**src/rtl/modn_pkg.sv**
```systemverilog
// Shared definitions for mod-N counter logic: state encodings and
// modular increment/decrement helpers.
package modn_pkg;

  localparam logic [1:0] ST_INIT  = 2'd0;
  localparam logic [1:0] ST_UP    = 2'd1;
  localparam logic [1:0] ST_DOWN  = 2'd2;
  localparam logic [1:0] ST_STALL = 2'd3;

  function automatic int unsigned modn_inc(input int unsigned v, input int unsigned n);
    return (v == n - 1) ? 0 : v + 1;
  endfunction

  function automatic int unsigned modn_dec(input int unsigned v, input int unsigned n);
    return (v == 0) ? n - 1 : v - 1;
  endfunction

endpackage

```
**src/rtl/modn_step_classify.sv**
```systemverilog
// Combinational classifier of a count transition p -> s on a mod-N bus.
module modn_step_classify
  import modn_pkg::*;
#(
  parameter int unsigned N = 16,
  parameter int unsigned W = $clog2(N)
) (
  input  logic [W-1:0] p,
  input  logic [W-1:0] s,
  output logic         up,
  output logic         down,
  output logic         hold,
  output logic         illegal,
  output logic         wrap_up,
  output logic         wrap_dn,
  output logic         in_range
);

  logic [31:0] p_i;
  logic [31:0] s_i;

  assign p_i = 32'(p);
  assign s_i = 32'(s);

  always_comb begin
    in_range = (s_i < N);
    up       = in_range && (s_i == modn_inc(p_i, N));
    down     = in_range && (s_i == modn_dec(p_i, N));
    hold     = in_range && (s_i == p_i);
    illegal  = !(up || down || hold);
    wrap_up  = up && (p_i == N - 1) && (s_i == 0);
    wrap_dn  = down && (p_i == 0) && (s_i == N - 1);
  end

endmodule

```
**src/rtl/modn_count_decoder.sv**
```systemverilog
// Monitor for a mod-N up/down counter bus: recovers direction, wraps,
// reversals and stalls, and flags illegal transitions.
module modn_count_decoder
  import modn_pkg::*;
#(
  parameter int unsigned N          = 16,
  parameter int unsigned W          = $clog2(N),
  parameter int unsigned HOLD_LIMIT = 8,
  parameter int unsigned SC_W       = 16
) (
  input  logic            clk,
  input  logic            rst,
  input  logic            valid_in,
  input  logic [W-1:0]    count_in,
  input  logic            clr_err,
  output logic [1:0]      state,
  output logic            dir_out,
  output logic            dir_valid,
  output logic            wrap_up,
  output logic            wrap_dn,
  output logic            rev_pulse,
  output logic            err_pulse,
  output logic            err_sticky,
  output logic [SC_W-1:0] step_cnt
);

  localparam int unsigned HW = $clog2(HOLD_LIMIT + 1);

  logic [1:0]      state_q, state_d;
  logic [W-1:0]    prev_q, prev_d;
  logic [HW-1:0]   hold_q, hold_d;
  logic            dir_q, dir_d;
  logic            dv_q, dv_d;
  logic            wrap_up_q, wrap_up_d;
  logic            wrap_dn_q, wrap_dn_d;
  logic            rev_q, rev_d;
  logic            err_q, err_d;
  logic            sticky_q, sticky_d;
  logic [SC_W-1:0] step_q, step_d;

  logic c_up, c_down, c_hold, c_illegal, c_wrap_up, c_wrap_dn, c_in_range;

  modn_step_classify #(
    .N (N),
    .W (W)
  ) u_classify (
    .p        (prev_q),
    .s        (count_in),
    .up       (c_up),
    .down     (c_down),
    .hold     (c_hold),
    .illegal  (c_illegal),
    .wrap_up  (c_wrap_up),
    .wrap_dn  (c_wrap_dn),
    .in_range (c_in_range)
  );

  always_comb begin
    state_d   = state_q;
    prev_d    = prev_q;
    hold_d    = hold_q;
    dir_d     = dir_q;
    dv_d      = dv_q;
    step_d    = step_q;
    wrap_up_d = 1'b0;
    wrap_dn_d = 1'b0;
    rev_d     = 1'b0;
    err_d     = 1'b0;
    // Set wins over clear: a new error below overrides this.
    sticky_d  = sticky_q & ~clr_err;

    if (valid_in) begin
      if (state_q == ST_INIT) begin
        if (c_in_range) begin
          prev_d  = count_in;
          state_d = ST_STALL;
          hold_d  = '0;
          dv_d    = 1'b0;
        end else begin
          err_d    = 1'b1;
          sticky_d = 1'b1;
        end
      end else if (c_illegal) begin
        err_d    = 1'b1;
        sticky_d = 1'b1;
        state_d  = ST_INIT;
        hold_d   = '0;
        dv_d     = 1'b0;
      end else if (c_up || c_down) begin
        prev_d    = count_in;
        hold_d    = '0;
        dir_d     = c_up;
        dv_d      = 1'b1;
        state_d   = c_up ? ST_UP : ST_DOWN;
        wrap_up_d = c_wrap_up;
        wrap_dn_d = c_wrap_dn;
        // Reversal only between two directional states, never out of STALL.
        rev_d     = ((state_q == ST_UP) && c_down) || ((state_q == ST_DOWN) && c_up);
        if (step_q != '1) step_d = step_q + 1'b1;
      end else if (c_hold) begin
        if (hold_q != HW'(HOLD_LIMIT)) hold_d = hold_q + 1'b1;
        if (hold_d == HW'(HOLD_LIMIT)) begin
          state_d = ST_STALL;
          dv_d    = 1'b0;
        end
      end
    end
  end

  always_ff @(posedge clk) begin
    if (rst) begin
      state_q   <= ST_INIT;
      prev_q    <= '0;
      hold_q    <= '0;
      dir_q     <= 1'b0;
      dv_q      <= 1'b0;
      wrap_up_q <= 1'b0;
      wrap_dn_q <= 1'b0;
      rev_q     <= 1'b0;
      err_q     <= 1'b0;
      sticky_q  <= 1'b0;
      step_q    <= '0;
    end else begin
      state_q   <= state_d;
      prev_q    <= prev_d;
      hold_q    <= hold_d;
      dir_q     <= dir_d;
      dv_q      <= dv_d;
      wrap_up_q <= wrap_up_d;
      wrap_dn_q <= wrap_dn_d;
      rev_q     <= rev_d;
      err_q     <= err_d;
      sticky_q  <= sticky_d;
      step_q    <= step_d;
    end
  end

  assign state      = state_q;
  assign dir_out    = dir_q;
  assign dir_valid  = dv_q;
  assign wrap_up    = wrap_up_q;
  assign wrap_dn    = wrap_dn_q;
  assign rev_pulse  = rev_q;
  assign err_pulse  = err_q;
  assign err_sticky = sticky_q;
  assign step_cnt   = step_q;

endmodule

```
**config.mk**
```make
export PLATFORM = asap7
export DESIGN_NAME = modn_count_decoder
export DESIGN_NICKNAME = d
export VERILOG_FILES = /design/src/rtl/modn_pkg.sv /design/src/rtl/modn_step_classify.sv /design/src/rtl/modn_count_decoder.sv
export SDC_FILE = /design/constraint.sdc
export NUM_CORES = 1
export LEC_CHECK = 0
export BUFFER_PORTS_ARGS = -buffer_cell BUFx2_ASAP7_75t_R
export CORE_ASPECT_RATIO = 0.75
export CORE_UTILIZATION = 62
export CORNER = BC
export CTS_CLUSTER_DIAMETER = 10
export DETAILED_ROUTE_END_ITERATION = 10
export PLACE_DENSITY = 0.95
export SLEW_MARGIN = 20
export SYNTH_ARGS = -nofsm -noshare
export SYNTH_HDL_FRONTEND = slang
export SYNTH_SLANG_ARGS = --single-unit
```
**constraint.sdc**
```tcl
# times in ps, capacitances in fF
create_clock -name clk -period 480 [get_ports clk]
set_clock_uncertainty 5 [all_clocks]
set_input_delay 144 -clock clk [delete_from_list [all_inputs] [get_ports clk]]
set_output_delay 144 -clock clk [all_outputs]
set_load 3 [all_outputs]
```
==> metrics.txt, run 1 <==
first-pass GRT wire length=787 µm; gpl congestion=0.516; 1st-pass router iterations=3; sequential share of the synthesized area=33.8%; H-tree depth=2; die width=9.83 µm; DRT iter0 DRCs=31; area share of the largest cell type after synthesis=33.8%; Mapped Cells=223; RSZ-0062 raised after global routing=no; die area=77.3 µm²; Crit Path Class=input pin to flip-flop; static leakage=0.0190 µW; Critical Path Fanout Max=13; Max-Slew Margin vs Limit=60.7%; Layout Utilization=72.0%; # setup viols final=0; setup TNS=0 ps; area of the mapped netlist=28.5 µm²; max_cap viols=0; ys async rst share=0%; crit path time final=339 ps; Initial Util=64.6%; # clock sinks=33; Buf/Inv on CP=1; IO Count=33; Setup Fix Bufs, Post-CTS=0; filler instances=231; Req. time, crit path=503 ps; VDD IR-drop max=2.92 mV; slowest CP cell=AO221x1; pin count of the biggest net entering global routing=26; layout cell share with drive strength beyond 1=35.3%; vias in the first global route=1790; Syn-to-layout area delta=11.4%; Crit. End Element=flip-flop; clk slew on worst S/H paths=23 ps; prevailing post-synth register cell=DFFHQNx1; status=finished clean; site row count=21; post-synthesis net count=231; Root Driver=BUFx2; Final Hold Viols=0; synthesized flop and latch total=33; final total power=246 µW; Peak Freq=2950 MHz; Setup crit start kind=input pin; Hold WC Path Type=flip-flop to flip-flop; Core Box Area=44.1 µm²; synth top area cells=DFFHQNx1 (34%), INVx1 (5.7%), OAI21x1 (4.1%); gr ovfl total=0; via count=2020; count leader, synth=INVx1; slowest stage delay, CP=54 ps; Final Slew Violations=0; gr usage total=8.00%; # resized after CTS=0; Clk Latency, worst-skew pair=39 ps; clock buffer depth=2; Post-DRT Antenna Nets=0; DIE HEIGHT=7.87 µm; DRC viols=0; placed cell areas=30.8 µm²; Least-Margin Pin Slew=126 ps; post-synth top area cell=DFFHQNx1; post-route clock period utilization=70.7%; TritonCTS clock tree=done; Worst path top cell family by delay=compound AO/OA/AOI/OAI gates; number of I/O port buffers=32; drt wl/cell=1.63 µm; final net count=259; n_diodes=0; leading cell types by count after synthesis=INVx1 (37), DFFHQNx1 (33), AND3x1 (13), OR3x1 (13), NAND2x1 (11); Critical Path AT=362 ps; power per cell area=7750 nW/µm²; Syn. warnings=1; # hold bufs at CTS=0; Detail Placement HPWL=368 µm; Vias/cell=6.87; crit-path cells=BUFx2 -> XOR2x2 -> OR5x1 -> AO32x1 -> AO221x1 -> OA31x2 -> NOR3x1; total CTS buffers=5; Routed Wire Length=480 µm; Avg Inst Size Synth=0.128 µm²; Synth cell types=37; post-route cell area=31.7 µm²
## cell usage in the layout, fill, tap and decap left out, types with 4 or more instances in the layout
cell	Yosys	final
OR4x1	5	5
OR2x2	6	6
AND4x1	4	4
AND2x2	9	9
XNOR2x2	6	6
AO21x1	9	9
NOR3x1	5	5
OA211x2	8	8
NOR2x1	6	6
AND3x1	13	13
OAI21x1	10	10
NAND2x1	11	11
BUFx2	4	38
AOI21x1	4	4
DFFHQNx1	33	33
INVx1	37	37
OA21x2	4	4
OR3x1	13	13
## through the flow
step                      hold WS, ps  std cells  worst slack [ps]
after floorplan                  41.4        223               157
after global placement           39.9        286               102
after detailed placement         41.2        286              99.5
after CTS                        42.0        294               142
after global routing             42.6        294               137
final                            41.2        294               141
## worst register-to-register path, stage by stage (launching register included)
cell	delay (ps)
DFFHQNx1	62
XOR2x2	41
OR2x2	18
AO32x1	46
AO221x1	64
OR3x1	22
AND3x2	20
## final timing paths
path              slack (ps)                   start                       end  depth (start not counted)
setup / recovery         141             count_in[3]  step_cnt[7]$_SDFFE_PP0P_                          7
hold / removal            41   err_sticky$_SDFF_PP0_     err_sticky$_SDFF_PP0_                          2
setup reg to reg         196  prev_q[1]$_SDFFE_PP0P_  step_cnt[6]$_SDFFE_PP0P_                          6
hold reg to reg           41   err_sticky$_SDFF_PP0_     err_sticky$_SDFF_PP0_                          2
## kinds of logic (layout without fill, tap and decap cells)
family          after synthesis  after routing  share of synthesized area (%)
xor+xnor                      9              9                           5.07
simple gates                 80             80                           27.1
flops                        33             33                           33.8
buf+inv                      49             78                           10.2
compound gates               52             52                           23.8
## layout make-up
type                            instances  area [µm²]  area share, %
Tap cell                               42        1.22           3.86
Timing Repair Buffer                   32        2.33           7.35
Sequential cell                        33        9.62           30.3
Clock buffer                            8       0.904           2.85
Multi-Input combinational cell        141        16.0           50.3
Inverter                               38        1.68           5.28
## where the power goes
| part | switching, µW | internal, µW | total (µW) |
|---|---|---|---|
| clock network | 35.9 | 44.6 | 80.5 |
| logic | 27.6 | 21.3 | 48.9 |
| registers | 7.26 | 109 | 116 |
## registers in the layout, indices dropped and copies added (netlist names)
signal	cells
state	2
err_sticky	1
rev_pulse	1
step_cnt	16
dir_out	1
err_pulse	1
wrap_dn	1
hold_q	4
wrap_up	1
dir_valid	1
prev_q	4
## per-layer routing
layer | track usage (%) | vias up | routed length, µm
M1 | - | 819 | -
M2 | 18.8 | 1038 | 192
M3 | 14.6 | 139 | 211
M4 | 3.65 | 24 | 60
M5 | 2.14 | 0 | 15
M6 | 0 | 0 | 0
M7 | 0 | - | 0
Power figures use the tool's default switching activity.
==> run 2: changes to the inputs <==
--- a/config.mk
+++ b/config.mk
@@ -7,11 +7,11 @@
 export LEC_CHECK = 0
 export BUFFER_PORTS_ARGS = -buffer_cell BUFx2_ASAP7_75t_R
 export CORE_ASPECT_RATIO = 0.75
-export CORE_UTILIZATION = 62
+export CORE_UTILIZATION = 52
 export CORNER = BC
 export CTS_CLUSTER_DIAMETER = 10
 export DETAILED_ROUTE_END_ITERATION = 10
-export PLACE_DENSITY = 0.95
+export PLACE_DENSITY = 0.87
 export SLEW_MARGIN = 20
 export SYNTH_ARGS = -nofsm -noshare
 export SYNTH_HDL_FRONTEND = slang
==> constraint.sdc (replaced) <==
# times in ps, capacitances in fF
create_clock -name clk -period 290 [get_ports clk]
set_clock_uncertainty 5 [all_clocks]
set_input_delay 87 -clock clk [delete_from_list [all_inputs] [get_ports clk]]
set_output_delay 87 -clock clk [all_outputs]
set_load 3 [all_outputs]
==> metrics.txt, run 2 (synthesized netlist as in run 1, its figures left out) <==
RSZ-0062 raised after global routing=no; IO Count=33; VDD IR-drop max=6.26 mV; Setup Fix Bufs, Post-CTS=0; n_diodes=0; clock buffer depth=2; Syn-to-layout area delta=15.1%; gpl congestion=0.525; die width=10.5 µm; clk slew on worst S/H paths=22 ps; Core Box Area=52.6 µm²; # setup viols final=0; Routed Wire Length=479 µm; WHS Path Cells=2; setup TNS=0 ps; gr ovfl total=0; Critical Path AT=263 ps; final worst slack=50.9 ps; Initial Util=54.1%; placed cell areas=31.9 µm²; layout cell share with drive strength beyond 1=37.5%; # clock sinks=33; Clk Latency, worst-skew pair=38 ps; commonest non-fill, non-tap cells in the layout=INVx1 (37), BUFx2 (37), DFFHQNx1 (33); Req. time, crit path=314 ps; DRT iter0 DRCs=39; # hold bufs at CTS=0; 1st-pass router iterations=3; first-pass GRT wire length=793 µm; Least-Margin Pin Slew=65.9 ps; H-tree depth=2; post-route cell area=32.8 µm²; Root Driver=BUFx2; Max-Slew Margin vs Limit=79.4%; final net count=269; status=finished clean; Reg2Reg Depth=7; Sw Share=28.4%; Crit Path Class=input pin to flip-flop; Flop pwr share=46.0%; crit path time final=239 ps; Final Hold Viols=0; Clk network pwr share=32.6%; static leakage=0.0202 µW; combinational power share=21.4%; Critical Path Fanout Max=9; TritonCTS clock tree=done; DIE HEIGHT=8.41 µm; dpl ws=8.41 ps; Detail Placement HPWL=371 µm; pin count of the biggest net entering global routing=25; Vias/cell=6.58; Hold WC Path Type=flip-flop to flip-flop; power per cell area=12800 nW/µm²; gr usage total=6.99%; drt wl/cell=1.56 µm; number of I/O port buffers=32; Post-DRT Antenna Nets=0; # resized after CTS=0; max reg flops=16; site row count=23; Crit. End Element=flip-flop; switching power=119 µW; die area=88.7 µm²; Final Slew Violations=0; Int Power=300 µW; vias in the first global route=1851; max_cap viols=0; Setup crit start kind=input pin; post-route clock period utilization=82.4%; DRC viols=0; total CTS buffers=5; via count=2020; Peak Freq=4180 MHz
## run 2: power by group through the flow
stage / Sequential [µW] / Clock [µW] / Combinational, µW
3_5_place_dp: 199 / 0 / 89.1
2_1_floorplan: 192 / 0 / 85.4
3_3_place_gp: 199 / 0 / 88.3
6_report: 193 / 136 / 89.7
4_1_cts: 192 / 138 / 89.6
5_1_grt: 193 / 143 / 93.3
## run 2: per-stage QoR
step	utilization, %	instances	hold slack (ps)	power (µW)
floorplan	-	223	41.4	277
global placement	60.5	300	39.9	288
detailed placement	60.5	300	40.3	289
CTS	62.3	307	40.9	420
global route	62.3	307	44.1	429
finish	62.3	307	40.3	419
## run 2: layout make-up
| type | instances | area [µm²] |
|---|---|---|
| tap | 46 | 1.34 |
| inverter | 38 | 1.68 |
| multi-input combinational | 141 | 16.0 |
| fill | 277 | 19.9 |
| sequential | 33 | 9.62 |
| timing repair buffer | 42 | 3.27 |
| clock buffer | 7 | 0.919 |
## run 2: critical path: stages
cell and delay, ps:
BUFx2 15, XOR2x2 21, OR5x1 32, AO32x1 28, BUFx3 22, AO31x2 24, NAND2x1 10, OA211x2 22
## run 2: final timing paths
| kind | startpoint | end | slack [ps] |
|---|---|---|---|
| worst max-delay path | count_in[3] | prev_q[2]$_SDFFE_PP0P_ | 51 |
| worst min-delay path | err_sticky$_SDFF_PP0_ | err_sticky$_SDFF_PP0_ | 40 |
| worst max register to register | prev_q[1]$_SDFFE_PP0P_ | prev_q[2]$_SDFFE_PP0P_ | 54 |
| worst min register to register | err_sticky$_SDFF_PP0_ | err_sticky$_SDFF_PP0_ | 40 |
## run 2: layer usage
metal | global-route usage, % | wire [µm]
M7 | 0 | 0
M6 | 0 | 0
M5 | 3.52 | 27
M4 | 2.01 | 37
M3 | 12.3 | 202
M2 | 16.5 | 213
